`config.mk`:
```
export PLATFORM = asap7
export DESIGN_NAME = mem_arb_flat
export DESIGN_NICKNAME = d
export VERILOG_FILES = /design/src/rtl/mem_arb_if.sv /design/src/rtl/mem_arb.sv /design/src/flat_wrapper.sv
export SDC_FILE = /design/constraint.sdc
export NUM_CORES = 1
export LEC_CHECK = 0
export BUFFER_PORTS_ARGS = -buffer_cell BUFx2_ASAP7_75t_R
export CAP_MARGIN = 10
export CORE_UTILIZATION = 42
export CORNER = TC
export CTS_BUF_LIST = BUFx8_ASAP7_75t_R
export DETAILED_ROUTE_END_ITERATION = 10
export GPL_TIMING_DRIVEN = 0
export HOLD_SLACK_MARGIN = 3.0
export PLACE_DENSITY = 0.83
export SYNTH_ARGS = -nofsm -noshare
export SYNTH_HDL_FRONTEND = slang
export SYNTH_SLANG_ARGS = --single-unit
```
`constraint.sdc`:
```
# times in ps, capacitances in fF
create_clock -name clk -period 355 [get_ports clk]
set_input_delay 17.75 -clock clk [delete_from_list [all_inputs] [get_ports clk]]
set_output_delay 17.75 -clock clk [all_outputs]
set_load 1 [all_outputs]
```
`src/rtl/mem_arb_if.sv`:
```
// Signal bundle between the fetch/LSU requesters, the arbiter and the memory bus.
// The arbiter connects through the slave modport; the surrounding system uses master.
interface mem_arb_if #(
    parameter int ADDR_W = 32
);
    logic              if_req;
    logic [ADDR_W-1:0] if_addr;
    logic              if_gnt;
    logic              if_rvalid;
    logic              if_err;
    logic [31:0]       if_rdata;

    logic              ls_req;
    logic              ls_we;
    logic [ADDR_W-1:0] ls_addr;
    logic [31:0]       ls_wdata;
    logic [2:0]        ls_size;
    logic              ls_gnt;
    logic              ls_rvalid;
    logic              ls_err;
    logic [31:0]       ls_rdata;

    logic              mem_req;
    logic              mem_we;
    logic [ADDR_W-1:0] mem_addr;
    logic [31:0]       mem_wdata;
    logic [3:0]        mem_be;
    logic              mem_gnt;
    logic              mem_rvalid;
    logic [31:0]       mem_rdata;

    logic              busy;

    modport slave (
        input  if_req, if_addr, ls_req, ls_we, ls_addr, ls_wdata, ls_size,
               mem_gnt, mem_rvalid, mem_rdata,
        output if_gnt, if_rvalid, if_err, if_rdata,
               ls_gnt, ls_rvalid, ls_err, ls_rdata,
               mem_req, mem_we, mem_addr, mem_wdata, mem_be, busy
    );

    modport master (
        output if_req, if_addr, ls_req, ls_we, ls_addr, ls_wdata, ls_size,
               mem_gnt, mem_rvalid, mem_rdata,
        input  if_gnt, if_rvalid, if_err, if_rdata,
               ls_gnt, ls_rvalid, ls_err, ls_rdata,
               mem_req, mem_we, mem_addr, mem_wdata, mem_be, busy
    );
endinterface

```
`src/rtl/mem_arb.sv`:
```
// Two-requester (fetch / load-store) arbiter onto a single memory bus with
// one outstanding transaction, misalignment errors and a response timeout.
//
// state | meaning
// IDLE  | no transaction; accept one requester, alternating on contention
// REQ   | bus request driven from captured registers, waiting for mem_gnt
// WAIT  | bus accepted, waiting for mem_rvalid
// ERR   | misaligned/invalid LS access, one-cycle error response
module mem_arb #(
    parameter int ADDR_W  = 32,
    parameter int TMO_CYC = 255
) (
    input  logic       clk,
    input  logic       rst_n,
    mem_arb_if.slave   bus
);
    typedef enum logic [1:0] {IDLE, REQ, WAIT, ERR} state_t;

    localparam logic [7:0]        TMO_LIM   = 8'(TMO_CYC);
    localparam logic [ADDR_W-1:0] ADDR_MASK = ~ADDR_W'(3);

    state_t            state;
    state_t            state_nxt;
    logic              last_ls;
    logic              own_ls;
    logic [7:0]        cnt;
    logic [ADDR_W-1:0] addr_q;
    logic              we_q;
    logic [31:0]       wdata_q;
    logic [3:0]        be_q;

    logic       pick_ls;
    logic       accept;
    logic       ls_bad;
    logic [3:0] be_ls;
    logic       tmo;
    logic       rsp;

    // On contention the side that was not served last wins.
    assign pick_ls = bus.ls_req && (!bus.if_req || !last_ls);
    assign accept  = (state == IDLE) && (bus.if_req || bus.ls_req);
    assign tmo     = ((state == REQ) || (state == WAIT)) && (cnt == TMO_LIM);
    assign rsp     = (state == WAIT) && bus.mem_rvalid;

    always_comb begin
        be_ls  = 4'b0000;
        ls_bad = 1'b0;
        case (bus.ls_size)
            3'b001:  be_ls = 4'b0001 << bus.ls_addr[1:0];
            3'b010: begin
                be_ls  = 4'b0011 << {bus.ls_addr[1], 1'b0};
                ls_bad = bus.ls_addr[0];
            end
            3'b100: begin
                be_ls  = 4'b1111;
                ls_bad = |bus.ls_addr[1:0];
            end
            default: ls_bad = 1'b1;
        endcase
    end

    always_ff @(posedge clk or negedge rst_n) begin
        if (!rst_n) state <= IDLE;
        else        state <= state_nxt;
    end

    always_comb begin
        state_nxt = state;
        case (state)
            IDLE: begin
                if (accept) state_nxt = (pick_ls && ls_bad) ? ERR : REQ;
            end
            REQ: begin
                if (tmo)              state_nxt = IDLE;
                else if (bus.mem_gnt) state_nxt = WAIT;
            end
            WAIT: begin
                if (rsp || tmo) state_nxt = IDLE;
            end
            ERR:     state_nxt = IDLE;
            default: state_nxt = IDLE;
        endcase
    end

    always_ff @(posedge clk or negedge rst_n) begin
        if (!rst_n) begin
            last_ls <= 1'b0;
            own_ls  <= 1'b0;
            cnt     <= '0;
            addr_q  <= '0;
            we_q    <= 1'b0;
            wdata_q <= '0;
            be_q    <= '0;
        end else if (accept) begin
            own_ls  <= pick_ls;
            last_ls <= pick_ls;
            cnt     <= '0;
            if (pick_ls) begin
                addr_q  <= bus.ls_addr & ADDR_MASK;
                we_q    <= bus.ls_we;
                wdata_q <= bus.ls_wdata;
                be_q    <= be_ls;
            end else begin
                addr_q  <= bus.if_addr & ADDR_MASK;
                we_q    <= 1'b0;
                wdata_q <= '0;
                be_q    <= 4'b1111;
            end
        end else if ((state == REQ) || (state == WAIT)) begin
            cnt <= cnt + 8'd1;
        end
    end

    // Grants are combinational; gating with rst_n keeps them low during reset.
    assign bus.if_gnt    = rst_n && accept && !pick_ls;
    assign bus.ls_gnt    = rst_n && accept && pick_ls;

    assign bus.if_rvalid = (rsp || tmo) && !own_ls;
    assign bus.ls_rvalid = ((rsp || tmo) && own_ls) || (state == ERR);
    assign bus.if_err    = tmo && !rsp && !own_ls;
    assign bus.ls_err    = (tmo && !rsp && own_ls) || (state == ERR);
    assign bus.if_rdata  = (rsp && !own_ls) ? bus.mem_rdata : '0;
    assign bus.ls_rdata  = (rsp && own_ls) ? bus.mem_rdata : '0;

    assign bus.mem_req   = (state == REQ) && !tmo;
    assign bus.mem_we    = we_q;
    assign bus.mem_addr  = addr_q;
    assign bus.mem_wdata = wdata_q;
    assign bus.mem_be    = be_q;
    assign bus.busy      = (state != IDLE);
endmodule

```
`src/flat_wrapper.sv`:
```
// flat-port wrapper written by rule: the top's interface ports become plain ports
module mem_arb_flat 
#(
    parameter int ADDR_W  = 32,
    parameter int TMO_CYC = 255
)
  (clk, rst_n, bus_if_req, bus_if_addr, bus_ls_req, bus_ls_we, bus_ls_addr, bus_ls_wdata, bus_ls_size, bus_mem_gnt, bus_mem_rvalid, bus_mem_rdata, bus_if_gnt, bus_if_rvalid, bus_if_err, bus_if_rdata, bus_ls_gnt, bus_ls_rvalid, bus_ls_err, bus_ls_rdata, bus_mem_req, bus_mem_we, bus_mem_addr, bus_mem_wdata, bus_mem_be, bus_busy);
  mem_arb_if #(.ADDR_W(ADDR_W)) bus_i ();
  input  logic clk;
  input  logic rst_n;
  input wire logic [$bits(bus_i.if_req)-1:0] bus_if_req;
  input wire logic [$bits(bus_i.if_addr)-1:0] bus_if_addr;
  input wire logic [$bits(bus_i.ls_req)-1:0] bus_ls_req;
  input wire logic [$bits(bus_i.ls_we)-1:0] bus_ls_we;
  input wire logic [$bits(bus_i.ls_addr)-1:0] bus_ls_addr;
  input wire logic [$bits(bus_i.ls_wdata)-1:0] bus_ls_wdata;
  input wire logic [$bits(bus_i.ls_size)-1:0] bus_ls_size;
  input wire logic [$bits(bus_i.mem_gnt)-1:0] bus_mem_gnt;
  input wire logic [$bits(bus_i.mem_rvalid)-1:0] bus_mem_rvalid;
  input wire logic [$bits(bus_i.mem_rdata)-1:0] bus_mem_rdata;
  output wire logic [$bits(bus_i.if_gnt)-1:0] bus_if_gnt;
  output wire logic [$bits(bus_i.if_rvalid)-1:0] bus_if_rvalid;
  output wire logic [$bits(bus_i.if_err)-1:0] bus_if_err;
  output wire logic [$bits(bus_i.if_rdata)-1:0] bus_if_rdata;
  output wire logic [$bits(bus_i.ls_gnt)-1:0] bus_ls_gnt;
  output wire logic [$bits(bus_i.ls_rvalid)-1:0] bus_ls_rvalid;
  output wire logic [$bits(bus_i.ls_err)-1:0] bus_ls_err;
  output wire logic [$bits(bus_i.ls_rdata)-1:0] bus_ls_rdata;
  output wire logic [$bits(bus_i.mem_req)-1:0] bus_mem_req;
  output wire logic [$bits(bus_i.mem_we)-1:0] bus_mem_we;
  output wire logic [$bits(bus_i.mem_addr)-1:0] bus_mem_addr;
  output wire logic [$bits(bus_i.mem_wdata)-1:0] bus_mem_wdata;
  output wire logic [$bits(bus_i.mem_be)-1:0] bus_mem_be;
  output wire logic [$bits(bus_i.busy)-1:0] bus_busy;
  assign bus_i.if_req = bus_if_req;
  assign bus_i.if_addr = bus_if_addr;
  assign bus_i.ls_req = bus_ls_req;
  assign bus_i.ls_we = bus_ls_we;
  assign bus_i.ls_addr = bus_ls_addr;
  assign bus_i.ls_wdata = bus_ls_wdata;
  assign bus_i.ls_size = bus_ls_size;
  assign bus_i.mem_gnt = bus_mem_gnt;
  assign bus_i.mem_rvalid = bus_mem_rvalid;
  assign bus_i.mem_rdata = bus_mem_rdata;
  assign bus_if_gnt = bus_i.if_gnt;
  assign bus_if_rvalid = bus_i.if_rvalid;
  assign bus_if_err = bus_i.if_err;
  assign bus_if_rdata = bus_i.if_rdata;
  assign bus_ls_gnt = bus_i.ls_gnt;
  assign bus_ls_rvalid = bus_i.ls_rvalid;
  assign bus_ls_err = bus_i.ls_err;
  assign bus_ls_rdata = bus_i.ls_rdata;
  assign bus_mem_req = bus_i.mem_req;
  assign bus_mem_we = bus_i.mem_we;
  assign bus_mem_addr = bus_i.mem_addr;
  assign bus_mem_wdata = bus_i.mem_wdata;
  assign bus_mem_be = bus_i.mem_be;
  assign bus_busy = bus_i.busy;
  mem_arb #(.ADDR_W(ADDR_W), .TMO_CYC(TMO_CYC)) u_core (.clk(clk), .rst_n(rst_n), .bus(bus_i));
endmodule
```
-- After elaboration in Yosys (flattened, before gate mapping)
Index checks and enable logic that the tools add are counted.
- $add $sub $neg: 1
- equal/unequal tests: 10
- shift operators: 2
- mux-type cells: 16
- reductions and logical operators: 32
- operators by type and width (cell ; count):
    two-way mux 32 bit ; 4
    logical AND 1 bit ; 16
    two-way mux 8 bit ; 2
    one-hot mux 4 bit (3 select lines) ; 1
    two-way mux 2 bit ; 5
    adder 8 x 1 -> 8 bit (second input constant) ; 1
    equality test 8 bit (second input constant) ; 1
    one-hot mux 2 bit (4 select lines) ; 1
    logical OR 1 bit ; 6
    logical NOT 1 bit ; 5
    equality test 2 bit (second input constant) ; 2
    two-way mux 4 bit ; 1
    nonzero test 2 bit ; 2
    left shift 1 x 2 -> 4 bit (first input constant) ; 1
    left shift 2 x 2 -> 4 bit (first input constant) ; 1
    equality test 3 x 1 -> 1 bit (second input constant) ; 1
    equality test 3 x 2 -> 1 bit (second input constant) ; 1
    equality test 3 bit (second input constant) ; 1
    != test 3 x 2 -> 1 bit (second input constant) ; 1
    one-hot mux 1 bit (3 select lines) ; 1
    AND reduction 3 bit ; 1
    equality test 2 x 1 -> 1 bit (second input constant) ; 1
    logical NOT 2 bit ; 1
    != test 2 x 1 -> 1 bit (second input constant) ; 1
    3 further kinds ; 3
- register bits after elaboration: 80
- input port bits: 138
- output and inout bits: 141
- logic and storage cells: 68

-- Longest topological paths before layout
Gate-level depths: netlist of run 1.
- word-level depth: 7
- gate-level depth with buffers: 8
- mapped depth without buffers: 6

-- Least setup slack after synthesis of run 1
OpenSTA, ideal clock, no wires.
- kind: register -> register
- from: register, netlist name u_core.own_ls
- to: register u_core.addr_q[17] (netlist: u_core.bus.mem_addr[17])
- setup time: 25.8 ps
- data arrival time: 239.1 ps
- data required time: 329.2 ps
- path slack: 90.2 ps
- cell stages (with the launch flop): 8
- buffers on the path: 2
- period minus slack after synthesis: 264.8 ps
- path through: DFFASRHQNx1 INVx1 AO21x1 BUFx2 BUFx3 NAND2x1 OA211x2 AOI21x1
- RTL lines (item ; line ; text):
    to (signal assigned) ; mem_arb.sv:99 ; addr_q <= bus.ls_addr & ADDR_MASK;
    to (signal assigned) ; mem_arb.sv:104 ; addr_q <= bus.if_addr & ADDR_MASK;
    to (decl) ; mem_arb.sv:27 ; logic [ADDR_W-1:0] addr_q;

-- Worst setup path in the final report of run 1
- from: register u_core.cnt[0]
- to: output bus_ls_err
- cells in the longest elaborated chain, start to end: 5
- RTL lines (item ; line ; text):
    from (decl) ; mem_arb.sv:26 ; logic [7:0] cnt;
    from (signal assigned) ; mem_arb.sv:110 ; cnt <= cnt + 8'd1;
    equality test 8 bit ; mem_arb.sv:42 ; assign tmo = ((state == REQ) || (state == WAIT)) && (cnt == TMO_LIM);
    logical AND 1 bit ; mem_arb.sv:42 ;
    logical AND 1 bit (2 in a row) ; mem_arb.sv:121 ; assign bus.ls_err = (tmo && !rsp && own_ls) || (state == ERR);
    logical OR 1 bit ; mem_arb.sv:121 ;
    to (decl) ; flat_wrapper.sv:27 ; output wire logic [$bits(bus_i.ls_err)-1:0] bus_ls_err;
No other way between the ends.

==> metrics.md, run 1 <==
| Metric | Value |
|---|---|
| Outcome | `completed` |
| TritonCTS Sinks | `78` |
| Fin crit period | `between 300 and 400 ps` |
| Nets | `1099` |
| Buffers on Ports | `274` |
| I/O pins | `279` |
| Hold crit path type | `in -> reg` |
| Die footprint | `209 um2` |
| Fmax | `2870 MHz` |
| Max-cap check violation count | `0` |
| Slew Limit Headroom | `between 70% and 80%` |
| Routed len/inst | `1.79 um` |
| Core area | `about 150 um2` |
| Antenna-violating nets left | `0` |
| Initial DRC count | `179` |
| Area contributors post-synth | `DFFASRHQNx1 (45%), AND2x2 (9.7%), INVx1 (7.6%), AO32x1 (6.3%), OA211x2 (6.3%)` |
| Pin count of the biggest net entering global routing | `33` |
| Setup WS post-layout | `between 6 and 7 ps` |
| Kind of critical path | `reg -> out` |
| Leakage | `80.7 nW` |
| Residual DRC | `0` |
| Die W | `between 10 and 15 um` |
| Post-CTS setup buffer count | `0` |
| Slew at the pin closest to its max-slew limit | `around 84 ps` |
| Gr usage total | `approximately 11%` |
| CTS tree | `done` |
| Yosys reg bits | `78` |
| Slew Limit Fails | `0` |
| TritonRoute pass-1 iters | `4` |
| First-pass GRT wire length | `between 2000 and 3000 um` |
| Seq/Total Area, Yosys | `between 40% and 50%` |
| Worst vdd ir | `4090 uV` |
| Total number of vias | `around 6300` |
| Remaining Overflow, GRT | `0` |
| Post-synth cell types | `30` |
| # diodes | `0` |
| Tot Pwr | `0.00145 W` |
| Final hold vios | `0` |
| Worst-skew pair later-pin latency | `between 50 and 60 ps` |
| Clk_skew | `~2.7 ps` |
| Fillers | `779` |
| H-tree Lvls | `3` |
| Crit path required time | `roughly 340 ps` |
| Setup TNS | `0 ps` |
| RSZ-0062 raised after global routing | `no` |
| CP Max Fanout | `6` |
| Synth-to-Final Area Change | `54.9%` |
| Yosys top cell by area | `DFFASRHQNx1` |
| Vias in the first global route | `roughly 6000` |
| Row count | `45` |
| YS warnings | `1` |
| CP Capture Type | `output pin` |
| Root Buffer | `BUFx8` |
| Resize count post-CTS | `0` |
| WL final | `between 1500 and 2000 um` |
| Area share of the largest cell type after synthesis | `45.4%` |
| DR vias/cell | `6.00` |
| WP data arrival | `330 ps` |
| Clk slew on worst S/H paths | `16 ps` |
| Gp weighted congestion | `0.597` |
| Syn Inst Count | `500` |
| Clock buffer depth | `2` |
| Period Utilization, post-route | `98.0%` |
| # setup viols final | `0` |
| Starting Density | `around 43%` |
| Reg2reg setup slack | `59 ps` |
| Pre-CTS WS | `57.3 ps` |
| DP HPWL | `1400 um` |
| Mean Syn Cell Area | `between 0.1 and 0.15 um2` |
| Die Y | `14.4 um` |
| Crit start category | `flop` |
| PwrDens | `about 14000 nW/um2` |
| Post-synthesis cell area | `approximately 65 um2` |
| Share of cells above drive strength 1 | `a little under three fifths` |
| CTS buffer count | `9` |
-- through the flow --
| step | instance area, um2 | hold slack [ps] | std cells | utilization [%] |
|---|---|---|---|---|
| global route | 101 | 3.16 | 1055 | 66.8 |
| global placement | 91.1 | 44.5 | 942 | 60.4 |
| floorplan | 68.5 | -3.41 | 578 | - |
| finish | 101 | 3.95 | 1055 | 66.8 |
| CTS | 100 | 3.00 | 1050 | 66.6 |
| detailed placement | 91.8 | 26.8 | 944 | 60.8 |
-- cell type report --
type                            count  area, um2  share of cell area [%]
Clock inverter                      6      0.481                   0.477
Tie cell                           80       3.50                    3.47
Timing Repair Buffer              372       27.6                    27.4
Clock buffer                        9       1.57                    1.56
Buffer                             35       2.90                    2.88
Multi-Input combinational cell    270       27.5                    27.3
Tap cell                           90       2.62                    2.60
Sequential cell                    78       29.6                    29.3
Inverter                          115       5.06                    5.02
-- cells by family (layout without fill, tap and decap cells) --
group           count (synthesis)  after routing  share of synthesized area (%)
buf+inv                       150            537                           12.2
simple gates                  136            136                           18.7
compound gates                132            132                           23.0
flops                          78             78                           45.4
other cells                     2             80                          0.134
xor+xnor                        2              2                          0.515
-- critical path: stages (launching register included) --
cell and delay (ps):
DFFASRHQNx1 81, OR4x1 57, OR2x2 36, OR4x1 38
OA211x2 39, INVx2 8, BUFx2 17
-- layout by cell type (no fill, tap or decap), types with 13 or more instances in the layout --
cell	netlist	routed
BUFx2	23	392
INVx1	113	114
DFFASRHQNx1	78	78
TIEHIx1	1	78
AND2x2	72	72
AO32x1	35	35
OA211x2	35	35
NAND2x1	34	34
AOI21x1	33	33
AO21x1	13	13
-- path summary, 6_finish.rpt --
check | from | end | cells past startpoint
setup / recovery | u_core.cnt[0]$_DFFE_PN0P_ | bus_ls_err | 6
hold / removal | bus_ls_addr[9] | u_core.bus.mem_addr[9]$_DFFE_PN0P_ | 4
setup reg to reg | u_core.own_ls$_DFFE_PN0P_ | u_core.bus.mem_addr[20]$_DFFE_PN0P_ | 7
hold reg to reg | u_core.bus.mem_be[3]$_DFFE_PN0P_ | u_core.bus.mem_be[3]$_DFFE_PN0P_ | 1
max in group asynchronous | rst_n | u_core.bus.mem_be[1]$_DFFE_PN0P_ | 4
min in group asynchronous | rst_n | u_core.bus.mem_addr[19]$_DFFE_PN0P_ | 4
-- per-layer routing --
layer | vias up | GRT usage [%] | wire length [um]
M4 | 146 | 6.39 | 299
M5 | 0 | 4.46 | 125
M3 | 536 | 20.7 | 842
M6 | 0 | 0 | 0
M7 | - | 0 | 0
M2 | 3190 | 22.3 | 620
M1 | 2461 | - | -
-- flip-flops by register name, indices dropped and copies added (netlist names) --
register and flops:
u_core.bus.mem_addr 30, u_core.bus.mem_be 4, u_core.bus.mem_wdata 32, u_core.bus.mem_we 1
u_core.cnt 8, u_core.own_ls 1, u_core.state 2
-- cell usage after synthesis --
| cell | count |
|---|---|
| INVx1 | 113 |
| DFFASRHQNx1 | 78 |
| AND2x2 | 72 |
| AO32x1 | 35 |
| OA211x2 | 35 |
| NAND2x1 | 34 |
| AOI21x1 | 33 |
| BUFx2 | 23 |
| AO21x1 | 13 |
| OR3x1 | 10 |
| BUFx3 | 8 |
| AND3x1 | 7 |
| OA21x2 | 7 |
| OR4x1 | 6 |
| OAI21x1 | 4 |
| AOI22x1 | 3 |
| OR2x2 | 3 |
| BUFx4f | 2 |
| BUFx6f | 2 |
| INVx2 | 2 |
| AND2x4 | 1 |
| AND3x2 | 1 |
| AO21x2 | 1 |
| AO22x1 | 1 |
| NOR2x1 | 1 |
| OR2x6 | 1 |
| TIEHIx1 | 1 |
| TIELOx1 | 1 |
| XNOR2x1 | 1 |
| XOR2x2 | 1 |
-- power breakdown --
part	switching, W	internal [W]
combinational	0.000370	0.000378
clock	0.0000982	0.0000936
sequential	0.0000749	0.000430
-- repair_timing --
item,4_1_cts,5_1_grt
endpoints found under the setup margin,0,0
hold endpoints to repair,78,5
hold buffers,91,5
(Power assumes the default switching activity.)
==> run 2, diff against run 1 <==
CTS_BUF_LIST = not set   (was BUFx8_ASAP7_75t_R)
MAX_ROUTING_LAYER = M5   (was not set)
TNS_END_PERCENT = 10   (was not set)
==> run 2 against run 1 <==
Register-to-register slack worse by 11 ps. Via count is 6.1% higher. Worst setup slack better by 0.20 ps. Core utilization is 2.3 points higher. Sequential power is 0.8% lower. Worst hold slack better by 2.7 ps. Die area stayed put. Non-clock buffer count is 53 higher. Fmax hardly changed. Global-route usage is 4.0 points higher. Clock power is 22% lower. Clock-buffer cell count is 1 higher. Largest cell class unchanged.
==> metrics.md, run 2 (synthesis results as in run 1) <==
| Metric | Value |
|---|---|
| Outcome | `completed` |
| Crit path required time | `337 ps (about the same)` |
| Max reg flops | `32 (unchanged)` |
| First-pass GRT wire length | `3090 um (+4.1%)` |
| # diodes | `0 (unchanged)` |
| FF+latch area | `29.6 um2 (unchanged)` |
| Reg2reg setup slack | `48 ps (-11 ps)` |
| CTS buffer count | `9 (unchanged)` |
| Worst-skew pair later-pin latency | `64 ps (+11 ps)` |
| Die W | `14.4 um (unchanged)` |
| Hold crit path type | `in -> reg` |
| M3 usage | `22.2% (+1.5 points)` |
| R2R depth | `8 (+1)` |
| Buffers on Ports | `274 (unchanged)` |
| Die footprint | `209 um2 (unchanged)` |
| Nets | `1152 (+4.8%)` |
| CP Cell Sequence | `OR4x1 > OR2x2 > OR4x1 > OA211x2 > INVx2 > BUFx2` |
| Most frequent cells in the layout | `BUFx2 (438), INVx1 (112), DFFASRHQNx1 (78), TIEHIx1 (78), AND2x2 (72)` |
| Vias in the first global route | `6424 (+5.2%)` |
| R2r endpoint | `u_core.bus.mem_addr[6]$_DFFE_PN0P_` |
| Synth-to-Final Area Change | `60.1%` |
| DP HPWL | `1400 um (unchanged)` |
| Worst setup path end | `bus_ls_err` |
| RSZ-0062 raised after global routing | `yes` |
| Commonest non-fill, non-tap cell in the layout | `BUFx2` |
| TritonRoute pass-1 iters | `4 (unchanged)` |
| Residual DRC | `0 (unchanged)` |
| Pin count of the biggest net entering global routing | `33 (unchanged)` |
| GRT Max-Usage Layer | `M2` |
| Crit path buf inv count | `2 (unchanged)` |
| Max-cap check violation count | `0 (unchanged)` |
| Core area | `151 um2 (unchanged)` |
| Fin crit period | `348 ps (-0.204 ps)` |
| Clk_skew | `4.23 ps (+1.51 ps)` |
| Gp weighted congestion | `0.621 (+4.1%)` |
| Fmax | `2880 MHz (about the same)` |
| Final hold vios | `0 (unchanged)` |
| Slew Limit Fails | `0 (unchanged)` |
| Crit start category | `flop` |
| Total number of vias | `6717 (+6.1%)` |
| Util after Layout | `69.1% (+2.3 points)` |
| Clock buffer depth | `2 (unchanged)` |
| Crit path max-delay family | `simple AND/OR/NAND/NOR gates` |
| Gr usage total | `14.9% (+4.0 points)` |
| CTS tree | `done` |
| GR Util M4 | `5.49% (-0.91 points)` |
| Kind of critical path | `reg -> out` |
| Cell mode on critical path | `OR4x1` |
| # setup viols final | `0 (unchanged)` |
| M2 usage | `23.3% (+1.0 points)` |
| Initial DRC count | `178 (-0.56%)` |
| Slew Limit Headroom | `73.0% (-0.60 points)` |
| I/O pins | `279 (unchanged)` |
| Slew at the pin closest to its max-slew limit | `86.3 ps (+1.92 ps)` |
| CP Capture Type | `output pin` |
| WP depth | `6 (unchanged)` |
| DR vias/cell | `6.06 (+0.99%)` |
| Leakage | `84.8 nW (+5.1%)` |
| Setup crit start | `u_core.cnt[2]$_DFFE_PN0P_` |
| Root Buffer | `BUFx4` |
| Period Utilization, post-route | `98.0% (about the same)` |
| CP max stage cell | `DFFASRHQNx1` |
| CP Max Fanout | `4 (-2)` |
| FF-to-FF Start | `u_core.own_ls$_DFFE_PN0P_` |
| H-tree Lvls | `3 (unchanged)` |
| Remaining Overflow, GRT | `0 (unchanged)` |
| Max incr delay on CP | `74 ps (-7 ps)` |
| Final Instance Area | `104 um2 (+3.4%)` |
| Min Hold Slack | `6.68 ps (+2.73 ps)` |
| Fillers | `754 (-3.2%)` |
| Die Y | `14.4 um (unchanged)` |
| TritonCTS Sinks | `78 (unchanged)` |
| Row count | `45 (unchanged)` |
| Area after DPL | `91.8 um2 (unchanged)` |
| Antenna-violating nets left | `0 (unchanged)` |
| Multi-input gate area | `27.5 um2 (unchanged)` |
| WL final | `1980 um (+5.0%)` |
| PwrDens | `14000 nW/um2 (-2.6%)` |
| Clk slew on worst S/H paths | `25 ps (+9 ps)` |
| Routed len/inst | `1.79 um (about the same)` |
| Share of cells above drive strength 1 | `58.9% (+2.5 points)` |
| Worst vdd ir | `3770 uV (-7.9%)` |
| WP data arrival | `330 ps (about the same)` |
| Starting Density | `43.1% (unchanged)` |
run 2: cell count changes in the layout (fill, tap and decap cells not counted), moves of 2 or more:
| cell | previous run | this run |
|---|---|---|
| BUFx8 | 9 | 0 |
| BUFx4 | 0 | 9 |
| INVx1 | 114 | 112 |
| BUFx3 | 9 | 17 |
| BUFx2 | 392 | 438 |
run 2: through the flow:
| step | instances | setup TNS (ps) | power, W | setup slack [ps] |
|---|---|---|---|---|
| after floorplan | 578 | 0 | 0.000979 | 90.2 |
| after global placement | 942 | 0 | 0.00123 | 60.4 |
| after detailed placement | 944 | 0 | 0.00123 | 57.3 |
| final | 1108 | 0 | 0.00146 | 7.20 |
| after CTS | 1104 | 0 | 0.00145 | 1.77 |
| after global routing | 1108 | -10.1 | 0.00151 | -1.65 |
run 2: final cells by class:
cell class | instances | area share [%]
plain buffers | 35 | 2.85
clock inverters | 5 | 0.420
flip-flops and latches | 78 | 28.4
multi-input cells | 270 | 26.4
tie cells | 80 | 3.36
inverters | 115 | 4.87
well taps | 90 | 2.52
repair buffers | 425 | 30.3
clock buffers | 10 | 0.951
run 2: tightest hold or removal path, stage by stage:
cell,delay [ps]
BUFx2,15
BUFx2,17
BUFx2,17
AO32x1,21
run 2: worst min path at each step:
| stage | startpoint | to | slack, ps | cells after the start |
|---|---|---|---|---|
| 3_5_place_dp | rst_n | u_core.bus.mem_addr[20]$_DFFE_PN0P_ | 27 | 1 |
| 3_3_place_gp | bus_ls_wdata[10] | u_core.bus.mem_wdata[10]$_DFFE_PN0P_ | 44 | 2 |
| 6_report | bus_ls_wdata[14] | u_core.bus.mem_wdata[14]$_DFFE_PN0P_ | 7 | 4 |
| 2_1_floorplan | rst_n | u_core.bus.mem_addr[10]$_DFFE_PN0P_ | -3 | 0 |
| 4_1_cts | bus_ls_wdata[15] | u_core.bus.mem_wdata[15]$_DFFE_PN0P_ | 4 | 4 |
| 5_1_grt | bus_ls_wdata[14] | u_core.bus.mem_wdata[14]$_DFFE_PN0P_ | 3 | 4 |
run 2: repair_timing:
item | in CTS | in global routing
setup endpoints to repair | 1 | 27
hold buffers | 142 | 2
setup buffers | 3 | 2
hold endpoints to repair | 145 | 2
resized for setup | 0 | 5
run 2: report_power, final:
part           switching [W]  leakage (nW)  total [W]  internal [W]
registers          0.0000721          13.4   0.000501      0.000429
clock network      0.0000946          1.65   0.000150     0.0000554
logic               0.000388          69.8   0.000805      0.000417
total               0.000555          84.8    0.00146      0.000900
run 2: metal layers:
| metal | share of wire, % | wire length [um] |
|---|---|---|
| M7 | 0 | 0 |
| M6 | 0 | 0 |
| M5 | 7.1 | 141 |
| M4 | 14 | 276 |
| M3 | 46 | 914 |
| M2 | 33 | 650 |
==> run 3, diff against run 2 <==
clock period = 380 ps   (was 355 ps; I/O delays follow)
==> run 3 against run 2 <==
Clock power down 7%. Clock-buffer cell count unchanged. Combinational power down 8.7%. Worst setup slack better by 11 ps. Global-route usage down 0.074 points. Core utilization down 0.49 points.
==> metrics.md, run 3 (synthesis results as in run 1) <==
| Metric | Value |
|---|---|
| Outcome | `completed` |
| TritonRoute pass-1 iters | `4 (unchanged)` |
| Slew Limit Fails | `0 (unchanged)` |
| Vias in the first global route | `6407 (-0.26%)` |
| CP Max Fanout | `6 (+2)` |
| Initial DRC count | `165 (-7.3%)` |
| TritonCTS Sinks | `78 (unchanged)` |
| DP HPWL | `1400 um (unchanged)` |
| Crit path required time | `361 ps (+24 ps)` |
| Root Buffer | `BUFx4` |
| # setup viols final | `0 (unchanged)` |
| CTS tree | `done` |
| DR vias/cell | `6.08 (+0.37%)` |
| Most frequent cells in the layout | `BUFx2 (438), INVx1 (113), DFFASRHQNx1 (78), TIEHIx1 (78), AND2x2 (72)` |
| Row count | `45 (unchanged)` |
| Fillers | `762 (+1.1%)` |
| Commonest non-fill, non-tap cell in the layout | `BUFx2` |
| CTS buffer count | `9 (unchanged)` |
| Die Y | `14.4 um (unchanged)` |
| Core area | `151 um2 (unchanged)` |
| Clock buffer depth | `2 (unchanged)` |
| WL final | `1960 um (-1.0%)` |
| Buffers on Ports | `274 (unchanged)` |
| Leakage | `83.6 nW (-1.4%)` |
| Slew at the pin closest to its max-slew limit | `86.2 ps (-0.0774 ps)` |
| PwrDens | `13000 nW/um2 (-6.8%)` |
| H-tree Lvls | `3 (unchanged)` |
| Final Non-Filler Cells | `1100 (-0.72%)` |
| Remaining Overflow, GRT | `0 (unchanged)` |
| Clk slew on worst S/H paths | `26 ps (about the same)` |
| # diodes | `0 (unchanged)` |
| Routed wl M3 | `901 um (-1.4%)` |
| Period Utilization, post-route | `95.3%` |
| Synth-to-Final Area Change | `58.9%` |
| Total number of vias | `6693 (-0.36%)` |
| Gr usage total | `14.8% (-0.074 points)` |
| Slew Limit Headroom | `73.1% (about the same)` |
| RSZ-0062 raised after global routing | `no` |
| Share of cells above drive strength 1 | `58.5% (-0.42 points)` |
| Fmax | `2760 MHz` |
| Post-CTS setup buffer count | `0 (-3)` |
| Crit start category | `flop` |
| Nets | `1144 (-0.69%)` |
| Area after DPL | `91.8 um2 (unchanged)` |
| Die footprint | `209 um2 (unchanged)` |
| Final hold vios | `0 (unchanged)` |
| WP data arrival | `343 ps (+13 ps)` |
| DR top layer | `M5` |
| Kind of critical path | `reg -> out` |
| I/O pins | `279 (unchanged)` |
| Max reg flops | `32 (unchanged)` |
| Fin crit period | `approximately 360 ps` |
| CP Capture Type | `output pin` |
| Residual DRC | `0 (unchanged)` |
| Starting Density | `43.1% (unchanged)` |
| First-pass GRT wire length | `3080 um (-0.45%)` |
| M4 wire length | `282 um (+2.2%)` |
| Clk_skew | `3.50 ps (-0.725 ps)` |
| Die W | `14.4 um (unchanged)` |
| Gp weighted congestion | `0.621 (unchanged)` |
| Worst-skew pair later-pin latency | `64 ps (about the same)` |
| Routed len/inst | `1.78 um (-0.29%)` |
| Final Instance Area | `103 um2 (-0.71%)` |
| Hold crit path type | `in -> reg` |
| Worst vdd ir | `3420 uV (-9.4%)` |
| DRT M2 WL | `640 um (-1.5%)` |
| Antenna-violating nets left | `0 (unchanged)` |
| Placed Cells | `944 (unchanged)` |
| Pin count of the biggest net entering global routing | `33 (unchanged)` |
| Max-cap check violation count | `0 (unchanged)` |
| Setup TNS | `0 ps (unchanged)` |
-- run 3: changes by cell type in the layout (fill, tap and decap cells not counted) --
cell,before,now
BUFx3,17,9
BUFx4f,1,2
BUFx6f,3,2
INVx1,112,113
INVx2,3,2
-- run 3: worst max-delay path, cell delays in order, from the launching register on --
cell         delay [ps]
DFFASRHQNx1          83
OR4x1                57
OR2x2                36
OR4x1                38
OA211x2              39
INVx2                 8
BUFx2                17
-- run 3: stage by stage --
stage | setup slack, ps | hold slack (ps) | utilization [%] | power [W]
4_1_cts | 17.1 | 5.31 | 68.6 | 0.00134
3_5_place_dp | 82.3 | 28.1 | 60.8 | 0.00115
3_3_place_gp | 85.4 | 45.7 | 60.4 | 0.00114
6_report | 18.0 | 7.91 | 68.6 | 0.00135
5_1_grt | 9.16 | 3.84 | 68.6 | 0.00140
2_1_floorplan | 115 | -2.16 | - | 0.000915
-- run 3: area by class of cell --
class / count / area, um2 / area share, %
multi-input combinational: 270 / 27.5 / 26.6
tap: 90 / 2.62 / 2.54
buffer: 35 / 2.90 / 2.80
sequential: 78 / 29.6 / 28.6
inverter: 115 / 5.06 / 4.89
clock inverter: 5 / 0.437 / 0.423
tie: 80 / 3.50 / 3.38
clock buffer: 10 / 0.991 / 0.958
timing repair buffer: 417 / 30.9 / 29.9
-- run 3: metal layers --
metal  vias to the layer above  GRT usage [%]
M7                           -              -
M6                           0              -
M5                           0           5.25
M4                         161           5.49
M3                         591           22.1
M2                        3390           23.2
M1                        2551              -
-- run 3: worst paths after layout --
| kind | start | endpoint | slack [ps] | cells after the start |
|---|---|---|---|---|
| max | u_core.cnt[0]$_DFFE_PN0P_ | bus_ls_err | 18 | 6 |
| min | bus_if_addr[24] | u_core.bus.mem_addr[24]$_DFFE_PN0P_ | 8 | 5 |
| max reg2reg | u_core.own_ls$_DFFE_PN0P_ | u_core.bus.mem_addr[6]$_DFFE_PN0P_ | 64 | 8 |
| min reg2reg | u_core.bus.mem_be[3]$_DFFE_PN0P_ | u_core.bus.mem_be[3]$_DFFE_PN0P_ | 56 | 1 |
| max in group asynchronous | rst_n | u_core.bus.mem_addr[29]$_DFFE_PN0P_ | 315 | 5 |
| min in group asynchronous | rst_n | u_core.bus.mem_addr[21]$_DFFE_PN0P_ | 15 | 5 |
-- run 3: timing repair --
action | 4_1_cts | 5_1_grt
hold endpoints to repair | 145 | 0
resized for setup | 0 | 0
hold buffers | 141 | 0
-- run 3: power by group --
part           switching (W)  leakage (nW)  internal [W]
logic               0.000355          68.6      0.000380
registers          0.0000702          13.4      0.000400
clock network      0.0000884          1.65     0.0000517
